[src/rtl/push_event_arbiter.sv]
// -----------------------------------------------------------------------------
// push_event_arbiter
//
// Collects single-cycle press pulses from four push lanes. Each press is held
// in a per-lane pending bit. One pending lane per cycle is picked round-robin
// and written into a small output event queue, which the consumer drains with
// a valid/ready handshake. If a lane is pressed again while its earlier press
// is still pending, the two presses merge into one event and a sticky overrun
// flag is set.
//
// Optional feature (compile-time macro PUSH_TIMESTAMP_EN):
//   A free-running TS_W-bit counter is added. Each lane latches the counter
//   value on its press. That value travels with the event and appears on o_Time.
//   When the macro is undefined, the counter, the per-lane timestamps and
//   o_Time are not built.
//
// Parameters
//   FIFO_DEPTH  event queue depth (power of two, >= 2)
//   TS_W        timestamp counter width
//
// Ports
//   i_Clk      clock, rising edge
//   i_Rst      synchronous reset, active low
//   i_Push     per-lane press pulses (4 lanes)
//   o_Valid    queue head valid (o_Count != 0)
//   i_Ready    consumer accepts the head this cycle
//   o_Lane     lane index of the head event
//   o_Time     capture timestamp of the head event (PUSH_TIMESTAMP_EN only)
//   o_Count    queue occupancy
//   o_Overrun  sticky: a press was merged into a still-pending one
// -----------------------------------------------------------------------------
module push_event_arbiter #(
  parameter int FIFO_DEPTH = 4,
  parameter int TS_W       = 16
) (
  input  logic                          i_Clk,
  input  logic                          i_Rst,
  input  logic [3:0]                    i_Push,
  output logic                          o_Valid,
  input  logic                          i_Ready,
  output logic [1:0]                    o_Lane,
`ifdef PUSH_TIMESTAMP_EN
  output logic [TS_W-1:0]               o_Time,
`endif
  output logic [$clog2(FIFO_DEPTH):0]   o_Count,
  output logic                          o_Overrun
);

  localparam int AW = $clog2(FIFO_DEPTH);
  localparam int CW = AW + 1;

  logic [3:0]    pending;
  logic [1:0]    last_grant;
  logic          overrun;
  logic [CW-1:0] count;
  logic [AW-1:0] wr_ptr;
  logic [AW-1:0] rd_ptr;
  logic [1:0]    lane_mem [FIFO_DEPTH];

  logic          full;
  logic          found;
  logic          grant_en;
  logic [1:0]    grant_lane;
  logic [3:0]    grant_vec;
  logic          pop;

  // Round-robin pick: start at the lane after the last grant. At i == 4 the
  // index wraps back to last_grant itself, which is checked last.
  always_comb begin
    logic [1:0] idx;
    // NOTE: every signal driven here gets a default first so no path leaves it
    // unassigned; an unassigned path would infer a latch.
    idx        = '0;
    found      = 1'b0;
    grant_lane = '0;
    for (int i = 1; i <= 4; i++) begin
      idx = last_grant + 2'(i);
      if (!found && pending[idx]) begin
        grant_lane = idx;
        found      = 1'b1;
      end
    end
  end

  // Fullness is judged on the occupancy before this cycle's pop. A pop while
  // full therefore never makes room for a write in the same cycle.
  assign full      = (count == CW'(FIFO_DEPTH));
  assign grant_en  = found && !full;
  assign grant_vec = grant_en ? (4'b0001 << grant_lane) : 4'b0000;
  assign pop       = (count != '0) && i_Ready;

  // NOTE: all state uses non-blocking assignments. Every register then samples
  // the pre-edge values, whatever order the statements are written in.
  always_ff @(posedge i_Clk) begin
    if (!i_Rst) begin
      pending    <= '0;
      last_grant <= 2'd3;            // lane 0 is searched first
      overrun    <= 1'b0;
      count      <= '0;
      wr_ptr     <= '0;
      rd_ptr     <= '0;
    end else begin
      // A re-press on the lane being granted starts a fresh event.
      pending <= i_Push | (pending & ~grant_vec);
      if (|(i_Push & pending & ~grant_vec))
        overrun <= 1'b1;
      if (grant_en) begin
        last_grant <= grant_lane;
        wr_ptr     <= wr_ptr + 1'b1;
      end
      if (pop)
        rd_ptr <= rd_ptr + 1'b1;
      count <= count + CW'(grant_en) - CW'(pop);
    end
  end

  // NOTE: queue storage has no reset. Only the pointers and the count define
  // which entries are live, and the head outputs are forced to zero while the
  // queue is empty.
  always_ff @(posedge i_Clk) begin
    if (i_Rst && grant_en)
      lane_mem[wr_ptr] <= grant_lane;
  end

  assign o_Valid   = (count != '0);
  assign o_Count   = count;
  assign o_Overrun = overrun;
  assign o_Lane    = o_Valid ? lane_mem[rd_ptr] : 2'd0;

`ifdef PUSH_TIMESTAMP_EN
  logic [TS_W-1:0] ts;
  logic [TS_W-1:0] lane_ts  [4];
  logic [TS_W-1:0] time_mem [FIFO_DEPTH];

  // Free-running counter that wraps naturally. Each lane captures the counter
  // value seen on its press edge. A merged re-press refreshes that capture.
  always_ff @(posedge i_Clk) begin
    if (!i_Rst) begin
      ts <= '0;
      for (int k = 0; k < 4; k++)
        lane_ts[k] <= '0;
    end else begin
      ts <= ts + 1'b1;
      for (int k = 0; k < 4; k++)
        if (i_Push[k])
          lane_ts[k] <= ts;
    end
  end

  // The granted event carries the timestamp held before this edge. A press on
  // the same lane at the same edge only updates the lane's capture register.
  always_ff @(posedge i_Clk) begin
    if (i_Rst && grant_en)
      time_mem[wr_ptr] <= lane_ts[grant_lane];
  end

  assign o_Time = o_Valid ? time_mem[rd_ptr] : '0;
`endif

endmodule

[config.mk]
export PLATFORM = ihp-sg13g2
export DESIGN_NAME = push_event_arbiter
export DESIGN_NICKNAME = d
export VERILOG_FILES = /design/src/rtl/push_event_arbiter.sv
export SDC_FILE = /design/constraint.sdc
export NUM_CORES = 1
export LEC_CHECK = 0
export BUFFER_PORTS_ARGS = -buffer_cell sg13g2_buf_1
export CORE_MARGIN = 20
export CORE_UTILIZATION = 35
export DETAILED_ROUTE_END_ITERATION = 16
export SETUP_SLACK_MARGIN = 0.1
export SLEW_MARGIN = 25
export SYNTH_ARGS = -nofsm -noshare
export SYNTH_HDL_FRONTEND = slang
export SYNTH_SLANG_ARGS = --single-unit
[constraint.sdc]
create_clock -name i_Clk -period 1.42 [get_ports i_Clk]
set_input_delay 0.071 -clock i_Clk [delete_from_list [all_inputs] [get_ports i_Clk]]
set_output_delay 0.071 -clock i_Clk [all_outputs]
set_load 0.02 [all_outputs]
==> results of run 1 <==
metrics by stage:
step | utilization | setup WS, ns | hold slack (ns) | cells | area [um2]
2_1_floorplan | - | 0.334 | 0.152 | 151 | 2380
3_3_place_gp | 0.408 | 0.318 | 0.251 | 162 | 2440
3_5_place_dp | 0.408 | 0.260 | 0.247 | 162 | 2440
4_1_cts | 0.420 | 0.247 | 0.0399 | 167 | 2510
5_1_grt | 0.420 | 0.151 | 0.0472 | 167 | 2510
6_report | 0.420 | 0.238 | 0.0455 | 167 | 2510
logic make-up (layout without fill, tap and decap cells):
| group | after synthesis | count (layout) |
|---|---|---|
| flops | 24 | 24 |
| mux | 6 | 6 |
| other cells | 1 | 24 |
| simple gates | 54 | 54 |
| compound gates | 26 | 26 |
| xor+xnor | 5 | 5 |
| buf+inv | 12 | 28 |
power by group:
| group | switching (W) | internal [W] |
|---|---|---|
| Clock | 0.000139 | 0.000130 |
| Combinational | 0.000161 | 0.000154 |
| Sequential | 0.0000671 | 0.00112 |
| Total | 0.000367 | 0.00140 |
synthesized netlist by cell type (2+ instances only):
cell / count / share of area
dfrbpq_1: 24 / 0.53
nor2_1: 15 / 0.049
o21ai_1: 12 / 0.049
nand2_1: 10 / 0.033
a21oi_1: 9 / 0.037
inv_1: 8 / 0.020
nand3_1: 7 / 0.029
nand2b_1: 5 / 0.021
nor2b_1: 5 / 0.021
mux2_1: 4 / 0.033
nand4_1: 4 / 0.020
and2_1: 3 / 0.012
xnor2_1: 3 / 0.020
a21o_1: 2 / 0.011
a221oi_1: 2 / 0.013
buf_1: 2 / 0.0066
mux4_1: 2 / 0.034
nor3_1: 2 / 0.0082
xor2_1: 2 / 0.013
critical path: cells and delay by family (launching register included):
kind,cells,cell delay (ns)
simple gates,1,0.17
compound gates,5,0.65
flops,1,0.24
per-layer routing:
metal   GRT usage  up-vias
Metal1          -      514
Metal2     0.0882      391
Metal3     0.0564       18
Metal4          0        0
Metal5          0        -
sequential cells by signal, indices dropped and copies added, names as in the netlist, named ones only:
name,flops
lane_mem,8
last_grant,2
o_Count,3
o_Overrun,1
pending,4
rd_ptr,2
wr_ptr,2
cell type report:
class,count,share of cell area
clock buffers,5,0.0289
multi-input cells,91,0.373
inverters,8,0.0173
flip-flops and latches,24,0.468
repair buffers,15,0.0433
tie cells,24,0.0693
worst max path at each step:
stage / startpoint / end / cells past startpoint
final: pending[1] / o_Overrun / 6
after global routing: pending[1] / o_Overrun / 6
after CTS: pending[1] / o_Overrun / 6
after detailed placement: pending[1] / o_Overrun / 6
after global placement: pending[1] / o_Overrun / 6
after floorplan: o_Count[1] / lane_mem[3][1] / 6
==> metrics.csv, run 1 <==
metric,value,unit
route.metal4.wl,59,um
critPathMaxFanout,7,
synth.yosys.seq_area_share,0.532,
grt_setup_unrepaired,no,
critPathSlowestCell,dfrbpq_1,
num_vias,923,
syn_inst,128,
cts_setup_buffers,0,
row_count,20,
fin_crit_sh,0.832,
fin_crit,1.18,ns
cts_tree,done,
setup_viol,0,
ios,14,
top_layer,Metal4,
dp_hpwl,2.70,mm
synth_mux_area_frac,0.0673,
multi_input_area,938,um2
setup_tns,0,ns
clk_path_buf_depth,2,
fillers,403,
final_layout_size_suffix_gt1_frac,0.0299,
hold_viol,0,
critPathMostFrequentCell,a21oi_1,
port_buffers,13,
cts_hold_buf,0,
viasPerCell,5.53,
synth_compound_area_frac,0.116,
grt_max_degree,9,
grt_usage,0.0351,
required,1.49,ns
r2r_cells,6,
routed_wl,3.34,mm
avgSynthCellArea,17.3,um2
die_area,14300,um2
die_w,119,um
wl_per_cell,20.0,um
overflow,0,
root_buffer,buf_4,
cts_sinks,24,
total_power,0.00177,W
drtPass1Iterations,4,
synth-xor-area-share,0.0328,
fin_skew,0.00320,ns
fmax,846,MHz
irDropWorstVdd,8770,uV
ys_types,26,
grt_pass1_wl,5.56,mm
worstHoldEndpoint,pending[2],
status,"complete, no violations",
post_cts_resized,0,
synthesis.area,2210,um2
initial_core_util,0.369,
ff2ff_setup_slack,0.24,ns
ys_ff_latch,24,
synthFlopType,dfrbpq_1,
place_congestion,0.466,
ys_warn_count,1,
crit_arrival,1.26,ns
final_cell_mix,"24 x dfrbpq_1, 24 x tiehi, 15 x nor2_1, 15 x buf_1, 12 x o21ai_1",
worst_r2r_endpoint,o_Overrun,
max_cap_viol_count,0,
drv_fanout,0,
tightestPinTransition,0.316,ns
tap_cells,0,
antenna_found_initial,0,
wl_metal3,1.42,mm
drtIter0Drc,37,
ant_nets,0,
synth_comb_area_leader,simple AND/OR/NAND/NOR gates,
crit_chain,nor2b_1 > a21oi_1 > a22oi_1 > a21oi_1 > a221oi_1 > o21ai_1,
r2r-start,pending[1],
drc,0,
final_nets,176,
cp-start-kind,register,
metal2_length,1.85,mm
n_antenna_cell,0,
final-seq-area,1180,um2
power_density,704,nW/um2
grt_pass1_vias,989,
min_path_type,in -> reg,
clkLatencyLatePin,0.19,ns
cts-buffers-inserted,5,
critPathKind,reg -> reg,
htree_num_levels,2,
crit_path_end_kind,register,
area_growth,13.6,%
die_h,119,um
synth-simple-area-share,0.208,
holdCritStartpoint,i_Push[2],
clk_pin_slew,0.05,ns
max_slew_margin,0.874,
coreArea,5990,um2
cpPeakStageDelay,0.24,ns
power_leakage,220,nW
slew_violations,0,
hold_depth,3,
No activity file was read; power rests on OpenSTA's default activity.
==> inputs of run 2 (changes only) <==
--- a/config.mk
+++ b/config.mk
@@ -5,6 +5,7 @@
 export SDC_FILE = /design/constraint.sdc
 export NUM_CORES = 1
 export LEC_CHECK = 0
+export ABC_AREA = 1
 export BUFFER_PORTS_ARGS = -buffer_cell sg13g2_buf_1
 export CORE_MARGIN = 20
 export CORE_UTILIZATION = 35
==> constraint.sdc (replaced) <==
create_clock -name i_Clk -period 1.18 [get_ports i_Clk]
set_input_delay 0.059 -clock i_Clk [delete_from_list [all_inputs] [get_ports i_Clk]]
set_output_delay 0.059 -clock i_Clk [all_outputs]
set_load 0.02 [all_outputs]
==> run 2 against run 1 <==
  * The flow now finishes with violations (setup timing)
  * Routed wire length is 41% higher
  * Sequential power grew 38%
  * Clock power grew 36%
  * Combinational power rose to 6.2 times the previous value
  * Area after synthesis increased by 18%
  * Via count rose by 46%
  * First-iteration DRC count is 86% higher
  * Maximum frequency fell by 8.9%
  * Total power grew 120%
  * Largest power group is now combinational cells
==> metrics.csv, run 2 <==
metric,value,unit,change
clkLatencyLatePin,0.20,ns,about the same
routed_wl,4.70,mm,+41%
irDropWorstVdd,15800,uV,+80%
crit_path_end_kind,register,,
cts_sinks,24,,unchanged
synth-simple-area-share,0.358,,+0.149
hold_depth,3,,unchanged
largest-register,lane_mem,,
fillers,436,,+8.2%
htree_num_levels,2,,unchanged
cts_hold_buf,0,,unchanged
drtIter0Drc,69,,+86%
max_cap_viol_count,0,,unchanged
drtPass1Iterations,6,,+2
synthFlopType,dfrbpq_1,,
syn_inst,182,,+42%
slew_violations,0,,unchanged
clk_pin_slew,0.05,ns,about the same
total_power,0.00397,W,+120%
grt_max_degree,9,,unchanged
wl_per_cell,17.7,um,-11%
violations,setup timing,,
required,1.27,ns,-0.22 ns
die_h,126,um,+5.8%
fin_crit,1.30,ns,+0.116 ns
final_nets,271,,+54%
fin_skew,0.00461,ns,+0.00141 ns
crit_chain,xnor2_1 > buf_1 > nand2_2 > nand2_1 > nand2_1 > nand2_2 > nand2_1 > nand2b_2 > nand2_2 > nand3_1 > nand3_1 > nor2_2 > nor2b_1,,
grt_usage,0.0445,,+0.00941
die_w,126,um,+5.8%
root_buffer,buf_4,,
status,"complete, but fails checks",,
viasPerCell,5.10,,-7.8%
place_congestion,0.497,,+6.6%
largest_register_ffs,8,,unchanged
ios,14,,unchanged
die_area,16000,um2,+12%
ys_types,23,,-12%
yosysMostFrequentCell,nand2_1,,
synth-xor-area-share,0.0278,,-0.00504
coreArea,7150,um2,+19%
crit_arrival,1.39,ns,+0.13 ns
overflow,0,,unchanged
dp_hpwl,3.37,mm,+24%
synthesis.area,2610,um2,+18%
fin_crit_sh,1.10,,+0.268
cts-buffers-inserted,5,,unchanged
mostFrequentLayoutCell,buf_1,,
clk_path_buf_depth,2,,unchanged
cp.buffers_inverters,1,,+1
setup_viol,18,,+18
power_leakage,252,nW,+15%
power_density,1190,nW/um2,+69%
grt_pass1_vias,1347,,+36%
ys_ff_latch,24,,unchanged
grt_pass1_wl,7.93,mm,+43%
num_vias,1351,,+46%
n_antenna_cell,0,,unchanged
drc,0,,unchanged
critPathMaxFanout,8,,+1
layout.cells.non_filler,265,,+59%
yosys.area.top_type_share,0.450,,-0.0816
yosysTopAreaCell,dfrbpq_1,,
tap_cells,0,,unchanged
drv_fanout,0,,unchanged
cp-start-kind,register,,
setup_tns,-1.10,ns,-1.10 ns
ys_warn_count,1,,unchanged
port_buffers,13,,unchanged
final_layout_size_suffix_gt1_frac,0.249,,+0.219
cp.depth,13,,+7
critPathSlowestCell,dfrbpq_2,,
dp_cells,244,,+51%
tightestPinTransition,0.193,ns,-0.122 ns
avgSynthCellArea,14.4,um2,-17%
synth_mux_area_frac,0,,-0.0673
cp_top_family,simple AND/OR/NAND/NOR gates,,
yosys-top-cells-area,"dfrbpq_1 45%, nand2_1 7.2%, nand2_2 6.3%",,
area_growth,28.1,%,
cts_tree,done,,
ant_nets,0,,unchanged
fin_util,0.468,,+0.0486
antenna_found_initial,0,,unchanged
grt_setup_unrepaired,yes,,
fin_hold_ws,0.0292,ns,-0.0163 ns
fmax,770,MHz,-8.9%
final_cell_mix,"49 x buf_1, 24 x tiehi, 23 x dfrbpq_1",,
critPathKind,reg -> reg,,
hold_viol,0,,unchanged
synth_compound_area_frac,0.0910,,-0.0247
row_count,22,,+10%
setup_ws,-0.118,ns,-0.356 ns
initial_core_util,0.366,,-0.00373
min_path_type,in -> reg,,
synth_comb_area_leader,simple AND/OR/NAND/NOR gates,,
synth.yosys.seq_area_share,0.450,,-0.0816
cpPeakStageDelay,0.26,ns,+0.02 ns
synth_common_cells,"26 x nand2_1, 24 x dfrbpq_1, 21 x inv_1",,
r2r_cells,13,,+7
max_slew_margin,0.923,,+0.0487
[run 2: cell types whose count changed after synthesis, moves of 3 or more]
cell and change:
nand2_1 +16, nand2_2 +15, inv_1 +13, nor2_2 +10, a21oi_1 +7, nor3_1 +7
o21ai_1 -5, mux2_1 -4, nor2_1 +4, nor3_2 +4, nand4_1 -3
[run 2: tightest hold or removal path, delay by kind of cell]
family	cells	cell delay, ns
compound gates	1	0.04
buf+inv	1	0.07
simple gates	1	0.03
[run 2: repair_timing]
item	CTS	global route
gates resized for setup	11	13
setup endpoints to repair	19	22
setup buffers	9	4
pin swaps	5	4
[run 2: path summary, 6_finish.rpt]
path / from / endpoint / slack, ns
worst min register to register: lane_mem[3][0] / lane_mem[3][0] / 0.30
worst max register to register: last_grant[0] / o_Overrun / -0.12
worst min-delay path: i_Push[0] / pending[0] / 0.03
worst max-delay path: last_grant[0] / o_Overrun / -0.12
[run 2: area by class of cell]
class,count,area [um2],area share
inverters,22,138,0.0412
multi-input cells,133,1320,0.395
flip-flops and latches,24,1180,0.352
clock buffers,8,94.3,0.0282
tie cells,24,174,0.0521
repair buffers,54,441,0.132
[run 2: cells by family after synthesis]
group	Yosys count
xor+xnor	5
flops	24
simple gates	103
compound gates	25
other cells	1
buf+inv	24
[run 2: per-layer routing]
layer   up-vias  track usage  routed length [um]  part of all wire
Metal3       22       0.0608                1750              0.37
Metal1      738            -                   -                 -
Metal4        0            0                 145             0.031
Metal5        -            0                   0                 0
Metal2      591        0.126                2810              0.60
[run 2: through the flow]
step | worst slack, ns | area (um2)
final | -0.118 | 3350
after detailed placement | -0.112 | 3050
after global placement | -0.0925 | 3050
after floorplan | 0.0146 | 2790
after global routing | -0.240 | 3350
after CTS | -0.110 | 3260
[run 2: where the power goes]
group          internal, W  switching [W]
clock network     0.000185       0.000180
registers          0.00150       0.000147
logic             0.000862        0.00110
==> inputs of run 3 (changes only) <==
--- a/config.mk
+++ b/config.mk
@@ -9,6 +9,8 @@
 export BUFFER_PORTS_ARGS = -buffer_cell sg13g2_buf_1
 export CORE_MARGIN = 20
 export CORE_UTILIZATION = 35
+export CTS_BUF_LIST = sg13g2_buf_2 sg13g2_buf_4 sg13g2_buf_8
+export CTS_CLUSTER_SIZE = 5
 export DETAILED_ROUTE_END_ITERATION = 16
 export SETUP_SLACK_MARGIN = 0.1
 export SLEW_MARGIN = 25
==> run 3 against run 2 <==
  * The flow still finishes with violations (setup timing)
  * Clock skew is essentially flat
  * Count of clock-buffer cells in the layout is the same
  * Final cell count is the same
  * Sequential share of layout area shrank 0.057 points
  * Sequential power is essentially flat
  * Maximum frequency is essentially flat
  * Routed wire length shrank 0.32%
  * Flip-flop and latch count is the same
  * Highest routed layer unchanged
==> metrics.csv, run 3 (synthesis gave the netlist of run 2 again) <==
metric,value,unit,change
status,"complete, but fails checks",,
violations,setup timing,,
routed_wl,4.68,mm,-0.32%
min_path_type,in -> reg,,
antenna_found_initial,0,,unchanged
metal2_length,2.74,mm,-2.5%
fmax,770,MHz,about the same
clkLatencyLatePin,0.20,ns,about the same
final_layout_size_suffix_gt1_frac,0.260,,+0.0113
cp-start-kind,register,,
drv_fanout,0,,unchanged
crit_path_end_kind,register,,
initial_core_util,0.366,,unchanged
mostFrequentLayoutCell,buf_1,,
num_vias,1358,,+0.52%
die_area,16000,um2,unchanged
p_sw,0.00143,W,about the same
overflow,0,,unchanged
place_congestion,0.497,,unchanged
final-seq-area,1180,um2,unchanged
die_w,126,um,unchanged
final_cell_mix,"46 x buf_1, 24 x tiehi, 23 x dfrbpq_1",,
port_buffers,13,,unchanged
setup_viol,18,,unchanged
die_h,126,um,unchanged
critPathMaxFanout,8,,unchanged
root_buffer,buf_4,,
drtIter0Drc,68,,-1.4%
grt_pass1_vias,1347,,unchanged
fin_crit_sh,1.10,,about the same
setup_ws,-0.119,ns,-0.000865 ns
clock_power_share,0.097,,+0.005
n_antenna_cell,0,,unchanged
pwr-share-seq,0.411,,-0.003
tightestPinTransition,0.192,ns,-0.00109 ns
combPwrFrac,0.492,,-0.002
tap_cells,0,,unchanged
ant_nets,0,,unchanged
required,1.27,ns,about the same
fin_skew,0.00451,ns,-0.0000973 ns
intPower,0.00256,W,+0.78%
cts_tree,done,,
wl_metal3,1.76,mm,+0.63%
grt_setup_unrepaired,yes,,
setup_tns,-1.07,ns,+0.0287 ns
dp_hpwl,3.37,mm,unchanged
cts_sinks,24,,unchanged
viasPerCell,5.12,,+0.52%
route.metal4.wl,190,um,+31%
dp_cells,244,,unchanged
cts-buffers-inserted,5,,unchanged
final_area,3350,um2,+0.16%
drtPass1Iterations,4,,-2
clk_pin_slew,0.05,ns,about the same
wl_per_cell,17.7,um,-0.32%
fillers,435,,-0.23%
fin_crit,1.30,ns,+0.000865 ns
largest-register,lane_mem,,
max_slew_margin,0.923,,about the same
switching_share,0.358,,-0.00162
power_density,1190,nW/um2,+0.36%
final_nets,271,,unchanged
multi_input_area,1320,um2,unchanged
hold_viol,0,,unchanged
largest_register_ffs,8,,unchanged
grt_pass1_wl,7.93,mm,unchanged
layout.cells.non_filler,265,,unchanged
area_growth,28.3,%,
place_area,3050,um2,unchanged
ios,14,,unchanged
row_count,22,,unchanged
clk_path_buf_depth,2,,unchanged
crit_arrival,1.39,ns,about the same
htree_num_levels,2,,unchanged
grt_usage,0.0445,,unchanged
critPathKind,reg -> reg,,
slew_violations,0,,unchanged
max_cap_viol_count,0,,unchanged
coreArea,7150,um2,unchanged
irDropWorstVdd,12800,uV,-19%
grt_max_degree,9,,unchanged
power_leakage,252,nW,about the same
drc,0,,unchanged
run 3: cell count changes in the layout (fill, tap and decap cells not counted):
cell / previous run / this run
buf_1: 49 / 46
buf_2: 5 / 8
run 3: power by group through the flow:
stage	combinational (W)	sequential (W)	clock (W)
5_1_grt	0.00220	0.00166	0.000435
2_1_floorplan	0.00114	0.00164	0
3_3_place_gp	0.00161	0.00165	0
4_1_cts	0.00178	0.00164	0.000400
3_5_place_dp	0.00163	0.00166	0
6_report	0.00197	0.00164	0.000385
run 3: metrics by stage:
| stage | utilization | setup slack, ns | hold WS [ns] | power (W) |
|---|---|---|---|---|
| 2_1_floorplan | - | 0.0146 | 0.128 | 0.00277 |
| 3_3_place_gp | 0.427 | -0.0925 | 0.228 | 0.00326 |
| 3_5_place_dp | 0.427 | -0.112 | 0.229 | 0.00328 |
| 4_1_cts | 0.456 | -0.110 | 0.0188 | 0.00382 |
| 5_1_grt | 0.469 | -0.239 | 0.0260 | 0.00430 |
| 6_report | 0.469 | -0.119 | 0.0283 | 0.00399 |
run 3: final timing paths:
check | to | cells past startpoint | startpoint | slack [ns]
setup / recovery | o_Overrun | 13 | last_grant[0] | -0.12
hold reg to reg | lane_mem[3][0] | 2 | lane_mem[3][0] | 0.30
hold / removal | pending[0] | 3 | i_Push[0] | 0.03
setup reg to reg | o_Overrun | 13 | last_grant[0] | -0.12
run 3: metal layers:
| metal | track usage | part of all wire | up-vias |
|---|---|---|---|
| Metal1 | - | - | 738 |
| Metal2 | 0.126 | 0.58 | 590 |
| Metal3 | 0.0608 | 0.38 | 30 |
| Metal4 | 0 | 0.041 | 0 |
| Metal5 | 0 | 0 | - |
run 3: final cells by class:
| type | count | area share |
|---|---|---|
| tie cells | 24 | 0.0520 |
| inverters | 22 | 0.0411 |
| repair buffers | 54 | 0.132 |
| flip-flops and latches | 24 | 0.351 |
| multi-input cells | 133 | 0.394 |
| clock buffers | 8 | 0.0298 |
run 3: worst max-delay path, cell delays in order, from the launching register on:
cell and delay [ns]:
dfrbpq_2 0.26, xnor2_1 0.15, buf_1 0.11, nand2_2 0.07
nand2_1 0.05, nand2_1 0.06, nand2_2 0.05, nand2_1 0.06
nand2b_2 0.06, nand2_2 0.07, nand3_1 0.05, nand3_1 0.10
nor2_2 0.07, nor2b_1 0.03
run 3: repair_timing:
item / 4_1_cts / 5_1_grt
setup endpoints to repair: 19 / 22
gates resized for setup: 11 / 13
hold buffers: 0 / 0
pin swaps: 5 / 4
setup buffers: 9 / 4
